$ cat src/rtl/sram_scan_pkg.sv
// rtl/sram_scan_pkg.sv - shared state type, defaults and scan-word field map
// Purpose: common definitions for the SRAM scan-chain controller.
// Ports: none (package). Holds the FSM state enum, the default chain
// length and the bit offsets of every field in the packed scan word.
package sram_scan_pkg;

  localparam int SCAN_WIDTH_DEF = 112;

  typedef enum logic [2:0] {
    ST_IDLE      = 3'd0,
    ST_SHIFT_IN  = 3'd1,
    ST_ACCESS    = 3'd2,
    ST_CAPTURE   = 3'd3,
    ST_LOAD      = 3'd4,
    ST_SHIFT_OUT = 3'd5,
    ST_RESP      = 3'd6
  } scan_state_t;

  // Field map of the scan word (port 0 in the upper half, port 1 below)
  localparam int SEL_MSB    = 111;
  localparam int SEL_LSB    = 108;
  localparam int ADDR0_MSB  = 107;
  localparam int ADDR0_LSB  = 92;
  localparam int DIN0_MSB   = 91;
  localparam int DIN0_LSB   = 60;
  localparam int CSB0_BIT   = 59;
  localparam int WEB0_BIT   = 58;
  localparam int WMASK0_MSB = 57;
  localparam int WMASK0_LSB = 54;
  localparam int ADDR1_MSB  = 53;
  localparam int ADDR1_LSB  = 38;
  localparam int DIN1_MSB   = 37;
  localparam int DIN1_LSB   = 6;
  localparam int CSB1_BIT   = 5;
  localparam int WEB1_BIT   = 4;
  localparam int WMASK1_MSB = 3;
  localparam int WMASK1_LSB = 0;

  // Assemble a scan word from its individual fields
  function automatic logic [SCAN_WIDTH_DEF-1:0] pack_scan_word(
    input logic [3:0]  sel,
    input logic [15:0] addr0,
    input logic [31:0] din0,
    input logic        csb0,
    input logic        web0,
    input logic [3:0]  wmask0,
    input logic [15:0] addr1,
    input logic [31:0] din1,
    input logic        csb1,
    input logic        web1,
    input logic [3:0]  wmask1
  );
    logic [SCAN_WIDTH_DEF-1:0] w;
    w = '0;
    w[SEL_MSB:SEL_LSB]       = sel;
    w[ADDR0_MSB:ADDR0_LSB]   = addr0;
    w[DIN0_MSB:DIN0_LSB]     = din0;
    w[CSB0_BIT]              = csb0;
    w[WEB0_BIT]              = web0;
    w[WMASK0_MSB:WMASK0_LSB] = wmask0;
    w[ADDR1_MSB:ADDR1_LSB]   = addr1;
    w[DIN1_MSB:DIN1_LSB]     = din1;
    w[CSB1_BIT]              = csb1;
    w[WEB1_BIT]              = web1;
    w[WMASK1_MSB:WMASK1_LSB] = wmask1;
    return w;
  endfunction

endpackage

$ cat src/rtl/sram_scan_shreg.sv
// rtl/sram_scan_shreg.sv - scan-word shift register
// Purpose: WIDTH-bit register with parallel load, MSB-out / LSB-in shift.
// Ports:
//   i_clk, i_rst      clock, synchronous active-high reset
//   i_load            load i_load_data (has priority over shift)
//   i_load_data       parallel load value
//   i_shift           shift left by one, i_shift_bit enters at bit 0
//   i_shift_bit       serial input bit
//   o_q               current register contents
//   o_msb             bit WIDTH-1, the next bit to leave the register
module sram_scan_shreg
  import sram_scan_pkg::*;
#(
  parameter int WIDTH = SCAN_WIDTH_DEF
) (
  input  logic             i_clk,
  input  logic             i_rst,
  input  logic             i_load,
  input  logic [WIDTH-1:0] i_load_data,
  input  logic             i_shift,
  input  logic             i_shift_bit,
  output logic [WIDTH-1:0] o_q,
  output logic             o_msb
);

  logic [WIDTH-1:0] r_data;

  always_ff @(posedge i_clk) begin
    if (i_rst) begin
      r_data <= '0;
    end else if (i_load) begin
      r_data <= i_load_data;
    end else if (i_shift) begin
      r_data <= {r_data[WIDTH-2:0], i_shift_bit};
    end
  end

  assign o_q   = r_data;
  assign o_msb = r_data[WIDTH-1];

endmodule

$ cat src/rtl/sram_scan_ctrl.sv
// rtl/sram_scan_ctrl.sv - scan-chain access controller for an SRAM macro
// Purpose: accepts one packed scan word per request, shifts it into the
// SRAM scan chain, pulses global_csb, and for reads loads the macro output
// back into the chain and shifts it out into the response word.
// Optional feature: define SCAN_COMPARE_EN to compare read data against the
// request word and count mismatches; otherwise mismatch outputs are 0.
// Ports:
//   wb_clk_i, wb_rst_i          clock, synchronous active-high reset
//   req_valid/req_ready         request handshake (ready only in IDLE)
//   req_read, req_word          1 = read / 0 = write, packed scan word
//   rsp_valid/rsp_ready         response handshake
//   rsp_word                    write: request word, read: captured chain
//   scan_out, scan_en           serial data into the chain, shift enable
//   sram_load, global_csb       chain load strobe, macro select (low)
//   scan_in                     serial data from the chain
//   mismatch, mismatch_cnt      read-compare flag and saturating count
module sram_scan_ctrl
  import sram_scan_pkg::*;
#(
  parameter int SCAN_WIDTH = SCAN_WIDTH_DEF,
  parameter int CSB_CYCLES = 1
) (
  input  logic                  wb_clk_i,
  input  logic                  wb_rst_i,
  input  logic                  req_valid,
  output logic                  req_ready,
  input  logic                  req_read,
  input  logic [SCAN_WIDTH-1:0] req_word,
  output logic                  rsp_valid,
  input  logic                  rsp_ready,
  output logic [SCAN_WIDTH-1:0] rsp_word,
  output logic                  scan_out,
  output logic                  scan_en,
  output logic                  sram_load,
  output logic                  global_csb,
  input  logic                  scan_in,
  output logic                  mismatch,
  output logic [7:0]            mismatch_cnt
);

  localparam int CW = $clog2(SCAN_WIDTH + 1);

  scan_state_t           r_state;
  scan_state_t           w_next_state;
  logic [CW-1:0]         r_cnt;
  logic [CW-1:0]         w_cnt_init;
  logic                  w_cnt_load;
  logic                  w_cnt_zero;
  logic                  r_req_read;
  logic [SCAN_WIDTH-1:0] r_req_word;
  logic                  r_rsp_valid;
  logic [SCAN_WIDTH-1:0] r_rsp_word;
  logic                  w_accept;
  logic                  w_rsp_capture;
  logic                  w_sh_load;
  logic                  w_sh_shift;
  logic                  w_sh_bit;
  logic [SCAN_WIDTH-1:0] w_sh_q;
  logic                  w_sh_msb;

  sram_scan_shreg #(
    .WIDTH(SCAN_WIDTH)
  ) u_shreg (
    .i_clk       (wb_clk_i),
    .i_rst       (wb_rst_i),
    .i_load      (w_sh_load),
    .i_load_data (req_word),
    .i_shift     (w_sh_shift),
    .i_shift_bit (w_sh_bit),
    .o_q         (w_sh_q),
    .o_msb       (w_sh_msb)
  );

  // r_cnt holds the number of cycles remaining in the current state
  assign w_cnt_zero = (r_cnt == '0);

  always_ff @(posedge wb_clk_i) begin
    if (wb_rst_i) begin
      r_state     <= ST_IDLE;
      r_cnt       <= '0;
      r_req_read  <= 1'b0;
      r_req_word  <= '0;
      r_rsp_valid <= 1'b0;
      r_rsp_word  <= '0;
    end else begin
      r_state <= w_next_state;
      if (w_cnt_load) begin
        r_cnt <= w_cnt_init;
      end else if (!w_cnt_zero) begin
        r_cnt <= r_cnt - CW'(1);
      end
      if (w_accept) begin
        r_req_read <= req_read;
        r_req_word <= req_word;
      end
      // The first RESP cycle registers the response, so the word presented
      // with rsp_valid is held in its own register and cannot move.
      if (w_rsp_capture) begin
        r_rsp_valid <= 1'b1;
        r_rsp_word  <= r_req_read ? w_sh_q : r_req_word;
      end else if (r_rsp_valid && rsp_ready) begin
        r_rsp_valid <= 1'b0;
      end
    end
  end

  always_comb begin
    w_next_state  = r_state;
    w_cnt_load    = 1'b0;
    w_cnt_init    = '0;
    w_accept      = 1'b0;
    w_rsp_capture = 1'b0;
    w_sh_load     = 1'b0;
    w_sh_shift    = 1'b0;
    w_sh_bit      = 1'b0;
    req_ready     = 1'b0;
    scan_en       = 1'b0;
    scan_out      = 1'b0;
    sram_load     = 1'b0;
    global_csb    = 1'b1;

    case (r_state)
      ST_IDLE: begin
        req_ready = 1'b1;
        if (req_valid) begin
          w_accept     = 1'b1;
          w_sh_load    = 1'b1;
          w_next_state = ST_SHIFT_IN;
        end
      end
      ST_SHIFT_IN: begin
        scan_en    = 1'b1;
        scan_out   = w_sh_msb;
        w_sh_shift = 1'b1;
        if (w_cnt_zero) begin
          w_next_state = ST_ACCESS;
        end
      end
      ST_ACCESS: begin
        global_csb = 1'b0;
        if (w_cnt_zero) begin
          w_next_state = r_req_read ? ST_CAPTURE : ST_RESP;
        end
      end
      ST_CAPTURE: begin
        w_next_state = ST_LOAD;
      end
      ST_LOAD: begin
        sram_load    = 1'b1;
        w_next_state = ST_SHIFT_OUT;
      end
      ST_SHIFT_OUT: begin
        scan_en    = 1'b1;
        w_sh_shift = 1'b1;
        w_sh_bit   = scan_in;
        if (w_cnt_zero) begin
          w_next_state = ST_RESP;
        end
      end
      ST_RESP: begin
        w_rsp_capture = !r_rsp_valid;
        if (r_rsp_valid && rsp_ready) begin
          w_next_state = ST_IDLE;
        end
      end
      default: begin
        w_next_state = ST_IDLE;
      end
    endcase

    // Reload the cycle counter on every state change
    w_cnt_load = (w_next_state != r_state);
    case (w_next_state)
      ST_SHIFT_IN, ST_SHIFT_OUT: w_cnt_init = CW'(SCAN_WIDTH - 1);
      ST_ACCESS:                 w_cnt_init = CW'(CSB_CYCLES - 1);
      default:                   w_cnt_init = '0;
    endcase
  end

  assign rsp_valid = r_rsp_valid;
  assign rsp_word  = r_rsp_word;

`ifdef SCAN_COMPARE_EN
  logic       r_mismatch;
  logic [7:0] r_mismatch_cnt;
  logic       w_diff;

  assign w_diff = r_req_read && (w_sh_q != r_req_word);

  always_ff @(posedge wb_clk_i) begin
    if (wb_rst_i) begin
      r_mismatch     <= 1'b0;
      r_mismatch_cnt <= 8'd0;
    end else if (w_accept) begin
      r_mismatch <= 1'b0;
    end else if (w_rsp_capture && w_diff) begin
      r_mismatch <= 1'b1;
      if (r_mismatch_cnt != 8'hFF) begin
        r_mismatch_cnt <= r_mismatch_cnt + 8'd1;
      end
    end
  end

  assign mismatch     = r_mismatch;
  assign mismatch_cnt = r_mismatch_cnt;
`else
  assign mismatch     = 1'b0;
  assign mismatch_cnt = 8'd0;
`endif

endmodule

$ cat config.mk
export PLATFORM = ihp-sg13g2
export DESIGN_NAME = sram_scan_ctrl
export DESIGN_NICKNAME = d
export VERILOG_FILES = /design/src/rtl/sram_scan_pkg.sv /design/src/rtl/sram_scan_shreg.sv /design/src/rtl/sram_scan_ctrl.sv
export SDC_FILE = /design/constraint.sdc
export NUM_CORES = 1
export LEC_CHECK = 0
export BUFFER_PORTS_ARGS = -buffer_cell sg13g2_buf_4
export CORE_UTILIZATION = 38
export CTS_BUF_LIST = sg13g2_buf_16
export CTS_CLUSTER_SIZE = 8
export DETAILED_ROUTE_END_ITERATION = 16
export RECOVER_POWER = 50
export SYNTH_ARGS = -nofsm -noshare
export SYNTH_HDL_FRONTEND = slang
export SYNTH_SLANG_ARGS = --single-unit
$ cat constraint.sdc
create_clock -name wb_clk_i -period 1.3 [get_ports wb_clk_i]
set_clock_uncertainty 0.2 [all_clocks]
set_input_delay 0.26 -clock wb_clk_i [delete_from_list [all_inputs] [get_ports wb_clk_i]]
set_output_delay 0.26 -clock wb_clk_i [all_outputs]
set_load 0.01 [all_outputs]
==> qor.csv, run 1 <==
stage,metric,value,unit
floorplan,initial_utilization,38.6,%
layout,final_cells,2607,
routing,vias,14100,
floorplan,fp.dieW,315,µm
sta,finalWorstSetupSlack,-0.102,ns
synthesis,yosys.area.top_type,dfrbpq_1,
floorplan,core_area,0.0771,mm²
routing,wl_metal2,39.3,mm
routing,drtPass1Iterations,4,
floorplan,die-area,0.0991,mm²
layout,area_growth,54.5,%
routing,wl_metal3,29.0,mm
grt,groute.usage.overall,8.85,%
cts,cts_root_buf,buf_16,
sta,fin_crit_sh,108,%
routing,first_iter_violations,740,
routing,ant_nets,0,
cts,htree_levels,3,
sta,setup-violations-final,318,
placement,place_hpwl,50.8,mm
grt,grt_pass1_vias,14800,
floorplan,ios,245,
cts,cts.sinks,348,
layout,final_util,59.6,%
power,powerDensity,700,mW/mm²
placement,numPortBuffers,235,
sta,tightestPinTransition,0.244,ns
sta,fmax,713,MHz
critical_path,crit_chain,"buf_2, or2_1, buf_2, nor2_2, buf_8",
synthesis,seq_area_frac_synth,57.3,%
sta,grt_setup_unrepaired,true,
synthesis,synth_area_leaders,"dfrbpq_1 (57%), mux2_1 (9.3%), nand2_1 (8.3%), a21oi_1 (7.1%), nor2_1 (5.6%)",
synthesis,yosys-top-cells-count,"dfrbpq_1 (348), nand2_1 (342), a21oi_1 (232)",
placement,dp.cells,2393,
synthesis,synth_seq_cells,348,
critical_path,cp-start-kind,flip-flop,
critical_path,critPathSlowestCell,dfrbpq_2,
routing,via_per_inst,5.41,
hold_path,hold_path_class,reg2reg,
run_status,status,"finished, violations left",
placement,pre_cts_ws,-0.164,ns
synthesis,synth_warnings,1,
critical_path,required,0.84,ns
synthesis,synth.top_cell.area_share,57.3,%
sta,post-route-min-period,1.40,ns
sta,relSlewSlack,90.3,%
floorplan,die_h,315,µm
cts,clk_path_buf_depth,3,
sta,drv_slew,0,
grt,antenna_found_initial,0,
grt,grt_pass1_wl,104,mm
grt,grt_max_degree,9,
synthesis,avgSynthCellArea,17.5,µm²
routing,wl_metal4,1.25,mm
cts,cts_buffers,53,
power,ir_worst_vdd,12.9,mV
synthesis,ys_types,30,
routing,post-route-drc-count,0,
synthesis,synth.cell_area,0.0297,mm²
synthesis,syn_inst,1698,
layout,insertedDiodeCount,0,
synthesis,ys.flop_type,dfrbpq_1,
critical_path,crit_top_cell,buf_2,
floorplan,num_rows,73,
power,leakagePower,2350,nW
sta,final.setup.tns,-9.60,ns
critical_path,slowest_delay,0.19,ns
placement,place.gp.congestion,0.508,
cts,cts_tree,built,
synthesis,synth_most_common_cell,dfrbpq_1,
critical_path,critPathMaxFanout,4,
sta,hold_viol,0,
critical_path,criticalPathCategory,reg2out,
grt,overflow,0,
layout,final_nets,2722,
floorplan,taps,0,
critical_path,end_kind,primary output,
sta,drv_fanout,0,
cts,insertion_delay,0.28,ns
routing,drt_wl_total,69.6,mm
run_status,violations,setup timing,
layout,drive_gt1_share,31.7,%
job,drv_cap,0,
routing,wire_per_inst,26.7,µm
critical_path,arrival,0.94,ns
cts,cts.clk_slew.worst_paths,0.03,ns
## per-stage QoR
step	power, mW	cell area (µm²)	hold WS [ns]
2_1_floorplan	19.1	32300	0.0773
3_3_place_gp	21.1	37800	0.0828
3_5_place_dp	21.2	37800	0.0873
4_1_cts	31.8	43500	0.0576
5_1_grt	33.2	46000	0.0749
6_report	32.2	46000	0.0933
## final timing paths
check                                    start              end  slack (ns)  cells past startpoint
worst max register to register      r_state[0]  u_shreg.o_q[53]       -0.10                      9
worst min register to register  r_req_word[95]   r_req_word[95]        0.09                      2
worst min-delay path            r_req_word[95]   r_req_word[95]        0.09                      2
worst max-delay path                r_state[0]        req_ready       -0.10                      5
## sequential cells by signal, summed over array words and instances, names as in the netlist
signal       cells
r_req_read       1
r_cnt            7
rsp_word       112
rsp_valid        1
r_req_word     112
r_state          3
u_shreg.o_q    112
## logic make-up (layout without fill, tap and decap cells)
logic type | Yosys count | after routing | synth area share (%)
flops | 348 | 348 | 57.3
other cells | 2 | 357 | 0.0488
compound gates | 318 | 318 | 10.2
simple gates | 716 | 716 | 18.5
buf+inv | 158 | 712 | 4.49
xor+xnor | 2 | 2 | 0.0976
mux | 154 | 154 | 9.40
## placed cells by master (no fill, tap or decap), types with 68 or more instances in the layout
master and instances:
dfrbpq_1 346, buf_1 125, nor2_2 162, a21oi_1 172, buf_4 203, nor2_1 68, tiehi 348, nor3_2 99
dlygate4sd3_1 115, a22oi_1 73, mux2_1 153, nand2_1 275, buf_16 99, buf_8 78
## layer usage
layer | vias to the layer above | GRT usage (%)
Metal1 | 7513 | -
Metal2 | 6378 | 22.4
Metal3 | 216 | 13.8
Metal4 | 2 | 0.0817
Metal5 | - | 0
## worst max-delay path: cells and delay by family (launching register included)
kind                   cells  cell delay [ns]
flip-flops                 1             0.19
AND/OR/NAND/NOR            2             0.19
buffers and inverters      3             0.28
## layout make-up
class,count,area [µm²]
clock buffers,57,2590
clock inverters,1,10.9
fillers,3839,31100
inverters,6,47.2
multi-input cells,1190,13200
flip-flops and latches,348,17100
tie cells,357,2590
repair buffers,648,10400
## where the power goes
| part | internal (mW) | switching (mW) |
|---|---|---|
| combinational | 3.38 | 2.73 |
| clock | 6.38 | 3.27 |
| sequential | 15.9 | 0.471 |
| total | 25.7 | 6.47 |
## repair_timing
action	in CTS	in global routing
hold endpoints to repair	221	0
setup endpoints to repair	244	347
resized for setup	158	396
setup buffers	19	24
hold buffers	115	0
pin swaps	28	120
Power figures use the tool's default switching activity.
==> run 2: changes to the inputs <==
CORE_ASPECT_RATIO = 1.75   (was default)
==> qor.csv, run 2 (synthesis results as in run 1) <==
stage,metric,value,unit,change
power,clkPwrFrac,30.0,%,about the same
critical_path,cp_top_family,buffers and inverters,,unchanged
hold_path,hold_end,rsp_word[3],,was r_req_word[95]
routing,wl_metal4,1.28,mm,was 1.25 mm
grt,grt_pass1_wl,103,mm,was 104 mm
placement,numPortBuffers,235,,unchanged
layout,area_growth,53.2,%,was 54.5%
power,leakagePower,2400,nW,was 2350 nW
cts,cts_tree,built,,unchanged
critical_path,critPathSlowestCell,dfrbpq_2,,unchanged
layout,multi_input_area,0.0127,mm²,was 0.0132 mm²
cts,insertion_delay,0.28,ns,about the same
run_status,violations,setup timing,,unchanged
power,seqPwrFrac,51.1,%,was 51.0%
grt,groute.usage.overall,8.80,%,was 8.85%
floorplan,taps,0,,unchanged
floorplan,initial_utilization,38.4,%,was 38.6%
power,internal_power,25.7,mW,about the same
routing,wl_metal3,28.7,mm,was 29.0 mm
routing,first_iter_violations,600,,was 740
sta,drv_slew,0,,unchanged
grt,grt_max_degree,9,,unchanged
sta,drv_fanout,0,,unchanged
critical_path,reg2reg_depth,9,,unchanged
sta,setup-violations-final,216,,was 318
layout,mostFrequentLayoutCell,tiehi,,unchanged
critical_path,cp-start-kind,flip-flop,,unchanged
job,drv_cap,0,,unchanged
cts,cts_buffers,53,,unchanged
power,powerDensity,704,mW/mm²,was 700 mW/mm²
sta,fmax,721,MHz,was 713 MHz
layout,regArea,0.0171,mm²,about the same
layout,final_nets,2724,,"was 2,722"
hold_path,hold_path_class,in2reg,,was reg2reg
floorplan,num_rows,97,,was 73
critical_path,critical_path_buf_inv_count,3,,unchanged
critical_path,required,0.84,ns,about the same
routing,drtPass1Iterations,6,,was 4
layout,drive_gt1_share,26.3,%,was 31.7%
floorplan,die-area,0.0999,mm²,was 0.0991 mm²
cts,cts_root_buf,buf_16,,unchanged
floorplan,fp.dieW,247,µm,was 315 µm
critical_path,criticalPathCategory,reg2out,,unchanged
critical_path,r2r-start,r_state[1],,was r_state[0]
routing,vias,14100,,about the same
floorplan,ios,245,,unchanged
layout,layout_common_cells,"tiehi (348), dfrbpq_1 (345), nand2_1 (325), a21oi_1 (208), buf_1 (159)",,"was tiehi (348), dfrbpq_1 (346), nand2_1 (275), buf_4 (203), a21oi_1 (172)"
routing,via_per_inst,5.41,,about the same
critical_path,rrSetupSlack,-0.09,ns,was -0.10 ns
grt,overflow,0,,unchanged
layout,final_util,58.8,%,was 59.6%
sta,relSlewSlack,89.8,%,was 90.3%
critical_path,arrival,0.93,ns,was 0.94 ns
sta,whs,0.0746,ns,was 0.0933 ns
cts,clk_path_buf_depth,3,,unchanged
power,power_frac_comb,18.9,%,was 19.0%
cts,cts.sinks,348,,unchanged
routing,drt_wl_total,69.3,mm,was 69.6 mm
grt,antenna_found_initial,0,,unchanged
routing,ant_nets,0,,unchanged
sta,fin_crit_sh,107,%,was 108%
grt,grt_pass1_vias,14600,,"was 14,800"
critical_path,rr_endpoint,rsp_word[53],,was u_shreg.o_q[53]
critical_path,critPathMaxFanout,4,,unchanged
routing,post-route-drc-count,0,,unchanged
floorplan,die_h,405,µm,was 315 µm
sta,finalWorstSetupSlack,-0.0876,ns,was -0.102 ns
run_status,status,"finished, violations left",,unchanged
routing,wire_per_inst,26.5,µm,was 26.7 µm
layout,n_fill_cell,3890,,"was 3,839"
power,p_switching,6.36,mW,was 6.47 mW
critical_path,end_kind,primary output,,unchanged
power,ir_worst_vdd,25.2,mV,was 12.9 mV
layout,insertedDiodeCount,0,,unchanged
sta,hold_viol,0,,unchanged
sta,grt_setup_unrepaired,true,,unchanged
critical_path,crit_top_cell,buf_2,,unchanged
sta,post-route-min-period,1.39,ns,was 1.40 ns
critical_path,slowest_delay,0.20,ns,was 0.19 ns
placement,place.gp.congestion,0.520,,was 0.508
power,swShare,19.8,%,was 20.1%
hold_path,hold_start,wb_rst_i,,was r_req_word[95]
cts,htree_levels,3,,unchanged
cts,cts.clk_slew.worst_paths,0.03,ns,about the same
hold_path,hold_depth,3,,was 2
floorplan,core_area,0.0774,mm²,was 0.0771 mm²
critical_path,crit_chain,"buf_2, nor2b_2, buf_2, nand2_2, buf_4",,"was buf_2, or2_1, buf_2, nor2_2, buf_8"
sta,tightestPinTransition,0.255,ns,was 0.244 ns
routing,wl_metal2,39.3,mm,about the same
placement,place_hpwl,51.2,mm,was 50.8 mm
==> run 2: changes by cell type in the layout (fill, tap and decap cells not counted), sizes merged <==
cell / previous run / this run
dlygate4sd1: 19 / 32
buf: 555 / 548
dlygate4sd2: 16 / 14
dlygate4sd3: 115 / 113
==> run 2: metal layers <==
| layer | track usage (%) | share of wire [%] |
|---|---|---|
| Metal2 | 22.9 | 57 |
| Metal3 | 13.2 | 41 |
| Metal4 | 0.0604 | 1.8 |
| Metal5 | 0 | 0 |
==> run 2: power groups by stage <==
| stage | Combinational, mW | Clock (mW) | Sequential [mW] |
|---|---|---|---|
| 4_1_cts | 5.47 | 9.74 | 16.4 |
| 3_3_place_gp | 4.76 | 0 | 16.5 |
| 5_1_grt | 6.55 | 10.1 | 16.5 |
| 6_report | 6.06 | 9.62 | 16.4 |
| 2_1_floorplan | 2.83 | 0 | 16.3 |
| 3_5_place_dp | 4.83 | 0 | 16.5 |
==> run 2: worst register-to-register path: stages, from the launching register on <==
cell and delay (ns):
dfrbpq_2 0.20, buf_2 0.08, nor2b_2 0.11, nand3b_1 0.09
buf_1 0.15, buf_16 0.12, buf_16 0.09, buf_1 0.07
nor2_1 0.09, nor3_1 0.06
==> run 2: cell type report <==
cell class,instances,share of cell area [%]
clock inverters,1,0.0239
inverters,6,0.0876
flip-flops and latches,348,37.4
clock buffers,57,5.67
multi-input cells,1190,28.0
repair buffers,650,23.2
tie cells,357,5.69
==> run 2: metrics by stage <==
step / TNS [ns] / worst slack [ns] / instances / cell area, µm² / power (mW)
final: -6.95 / -0.0876 / 2609 / 45600 / 32.1
after global routing: -22.25 / -0.180 / 2609 / 45600 / 33.2
after CTS: -1.78 / -0.129 / 2595 / 43800 / 31.6
after detailed placement: -21.88 / -0.208 / 2402 / 38000 / 21.3
after global placement: -13.69 / -0.167 / 2402 / 38000 / 21.2
after floorplan: 0 / 0.0359 / 2053 / 32300 / 19.1
==> run 2: how the worst max path moves through the flow <==
stage	start	endpoint	slack [ns]	cells after the start
6_report	r_state[1]	global_csb	-0.09	5
3_3_place_gp	r_state[0]	rsp_word[53]	-0.17	7
3_5_place_dp	r_state[0]	rsp_word[54]	-0.21	7
2_1_floorplan	r_state[0]	scan_out	0.04	7
4_1_cts	r_state[1]	scan_out	-0.13	4
5_1_grt	r_state[1]	global_csb	-0.18	5
==> run 2: repair_timing <==
action	in CTS	in global routing
pin swaps	95	92
endpoints found under the hold margin	223	0
setup endpoints to repair	291	320
gates resized for setup	171	301
setup buffers	33	18
hold buffers	114	0
==> run 3: changes to the inputs <==
GPL_ROUTABILITY_DRIVEN = 1   (was default)
PLACE_DENSITY = 0.66   (was default)
==> qor.csv, run 3 (synthesis results as in run 1) <==
stage,metric,value,unit,change
power,ir_worst_vdd,8.89,mV,was 25.2 mV
sta,grt_setup_unrepaired,true,,unchanged
critical_path,cp_top_family,buffers and inverters,,unchanged
sta,hold_viol,0,,unchanged
sta,drv_slew,0,,unchanged
layout,multi_input_area,0.0136,mm²,was 0.0127 mm²
routing,wire_per_inst,27.4,µm,was 26.5 µm
layout,insertedDiodeCount,0,,unchanged
routing,post-route-drc-count,0,,unchanged
grt,grt_pass1_wl,106,mm,was 103 mm
routing,vias,14400,,"was 14,100"
layout,area_growth,63.3,%,was 53.2%
cts,cts.clk_slew.worst_paths,0.02,ns,was 0.03 ns
grt,antenna_found_initial,0,,unchanged
power,p_switching,6.87,mW,was 6.36 mW
floorplan,num_rows,97,,unchanged
power,internal_power,26.6,mW,was 25.7 mW
floorplan,ios,245,,unchanged
critical_path,required,1.26,ns,was 0.84 ns
cts,cts_tree,built,,unchanged
power,clkPwrFrac,28.8,%,was 30.0%
floorplan,die-area,0.0999,mm²,unchanged
routing,wl_metal4,1.78,mm,was 1.28 mm
job,drv_cap,0,,unchanged
power,power_frac_comb,22.3,%,was 18.9%
sta,fin_crit_sh,109,%,was 107%
critical_path,critPathMaxFanout,6,,was 4
floorplan,core_area,0.0774,mm²,unchanged
layout,layout_common_cells,"tiehi (348), dfrbpq_1 (345), nand2_1 (212), buf_4 (207), mux2_1 (153)",,"was tiehi (348), dfrbpq_1 (345), nand2_1 (325), a21oi_1 (208), buf_1 (159)"
critical_path,crit_chain,"buf_2, nor2b_2, buf_1, nand3b_1, buf_2, buf_16, buf_16, nor2_1, nor3_2",,"was buf_2, nor2b_2, buf_2, nand2_2, buf_4"
critical_path,slowest_delay,0.20,ns,about the same
power,seqPwrFrac,49.0,%,was 51.1%
placement,place.gp.congestion,0.532,,was 0.520
floorplan,initial_utilization,38.4,%,unchanged
routing,maxUsedRoutingLayer,Metal4,,unchanged
cts,htree_levels,3,,unchanged
critical_path,criticalPathCategory,reg2reg,,was reg2out
routing,wl_metal2,41.6,mm,was 39.3 mm
floorplan,taps,0,,unchanged
critical_path,critical_path_buf_inv_count,5,,was 3
grt,grt_pass1_vias,14900,,"was 14,600"
layout,drive_gt1_share,37.6,%,was 26.3%
placement,place_hpwl,52.3,mm,was 51.2 mm
placement,placed_area,0.0382,mm²,was 0.0380 mm²
layout,fin_area,0.0486,mm²,was 0.0456 mm²
critical_path,critPathSlowestCell,dfrbpq_2,,unchanged
layout,final_nets,2758,,"was 2,724"
critical_path,arrival,1.37,ns,was 0.93 ns
placement,pre_cts_ws,-0.225,ns,was -0.208 ns
routing,via_per_inst,5.46,,was 5.41
sta,post-route-min-period,1.42,ns,was 1.39 ns
cts,clk_path_buf_depth,3,,unchanged
sta,drv_fanout,0,,unchanged
run_status,status,"finished, violations left",,unchanged
cts,cts_buffers,53,,unchanged
power,powerDensity,690,mW/mm²,was 704 mW/mm²
layout,final_cells,2643,,"was 2,609"
power,swShare,20.5,%,was 19.8%
critical_path,crit_cells,9,,was 5
sta,final.setup.tns,-12.11,ns,was -6.95 ns
layout,regArea,0.0171,mm²,unchanged
floorplan,fp.dieW,247,µm,unchanged
grt,groute.usage.overall,8.99,%,was 8.80%
critical_path,cp-start-kind,flip-flop,,unchanged
routing,wl_metal3,28.9,mm,was 28.7 mm
routing,ant_nets,0,,unchanged
sta,tightestPinTransition,0.211,ns,was 0.255 ns
layout,final_util,62.7,%,was 58.8%
sta,finalWorstSetupSlack,-0.117,ns,was -0.0876 ns
routing,drt_wl_total,72.3,mm,was 69.3 mm
run_status,violations,setup timing,,unchanged
cts,insertion_delay,0.29,ns,was 0.28 ns
placement,dp.cells,2422,,"was 2,402"
floorplan,die_h,405,µm,unchanged
routing,drtPass1Iterations,4,,was 6
grt,grt_max_degree,9,,unchanged
sta,setup-violations-final,278,,was 216
routing,first_iter_violations,699,,was 600
placement,numPortBuffers,235,,unchanged
sta,relSlewSlack,91.6,%,was 89.8%
layout,n_fill_cell,3581,,"was 3,890"
critical_path,end_kind,flip-flop,,was primary output
sta,fmax,706,MHz,was 721 MHz
cts,cts_root_buf,buf_16,,unchanged
hold_path,hold_depth,2,,was 3
power,leakagePower,2320,nW,was 2400 nW
critical_path,reg2reg_depth,9,,unchanged
layout,mostFrequentLayoutCell,tiehi,,unchanged
grt,overflow,0,,unchanged
cts,cts.sinks,348,,unchanged
hold_path,hold_path_class,reg2reg,,was in2reg
## run 3: final cells by class
type,count,area share [%]
timing repair buffer,684,26.0
clock buffer,57,5.32
tie,357,5.33
multi-input combinational,1190,28.1
inverter,6,0.0859
sequential,348,35.1
clock inverter,1,0.0224
## run 3: worst register-to-register path, stage by stage (launching register included)
cell,delay [ns]
dfrbpq_2,0.20
buf_2,0.09
nor2b_2,0.11
buf_1,0.08
nand3b_1,0.11
buf_2,0.12
buf_16,0.10
buf_16,0.10
nor2_1,0.13
nor3_2,0.06
## run 3: per-stage QoR
step,hold slack (ns),power (mW)
after floorplan,0.0773,19.1
after global placement,0.0817,21.3
after detailed placement,0.0850,21.4
after CTS,0.0318,31.9
after global routing,0.0421,34.5
final,0.0924,33.5
## run 3: repair_timing
| action | in CTS | in global routing |
|---|---|---|
| setup buffers | 50 | 21 |
| resized for setup | 324 | 451 |
| pin swaps | 147 | 314 |
| hold endpoints to repair | 225 | 0 |
| hold buffers | 115 | 0 |
| setup endpoints to repair | 266 | 348 |
## run 3: worst paths after layout
path	from	endpoint	slack, ns
setup / recovery	r_state[1]	rsp_word[62]	-0.12
hold / removal	r_req_word[73]	r_req_word[73]	0.09
setup reg to reg	r_state[1]	rsp_word[62]	-0.12
hold reg to reg	r_req_word[73]	r_req_word[73]	0.09
## run 3: power by group through the flow
stage	sequential, mW	clock [mW]	combinational [mW]
2_1_floorplan	16.3	0	2.83
3_3_place_gp	16.5	0	4.79
3_5_place_dp	16.5	0	4.88
4_1_cts	16.4	9.72	5.82
5_1_grt	16.5	10.1	7.91
6_report	16.4	9.63	7.46
## run 3: metal layers
layer	vias to the layer above	GRT usage, %
Metal5	-	0
Metal2	6603	24.2
Metal4	0	0.168
Metal1	7584	-
Metal3	249	12.8
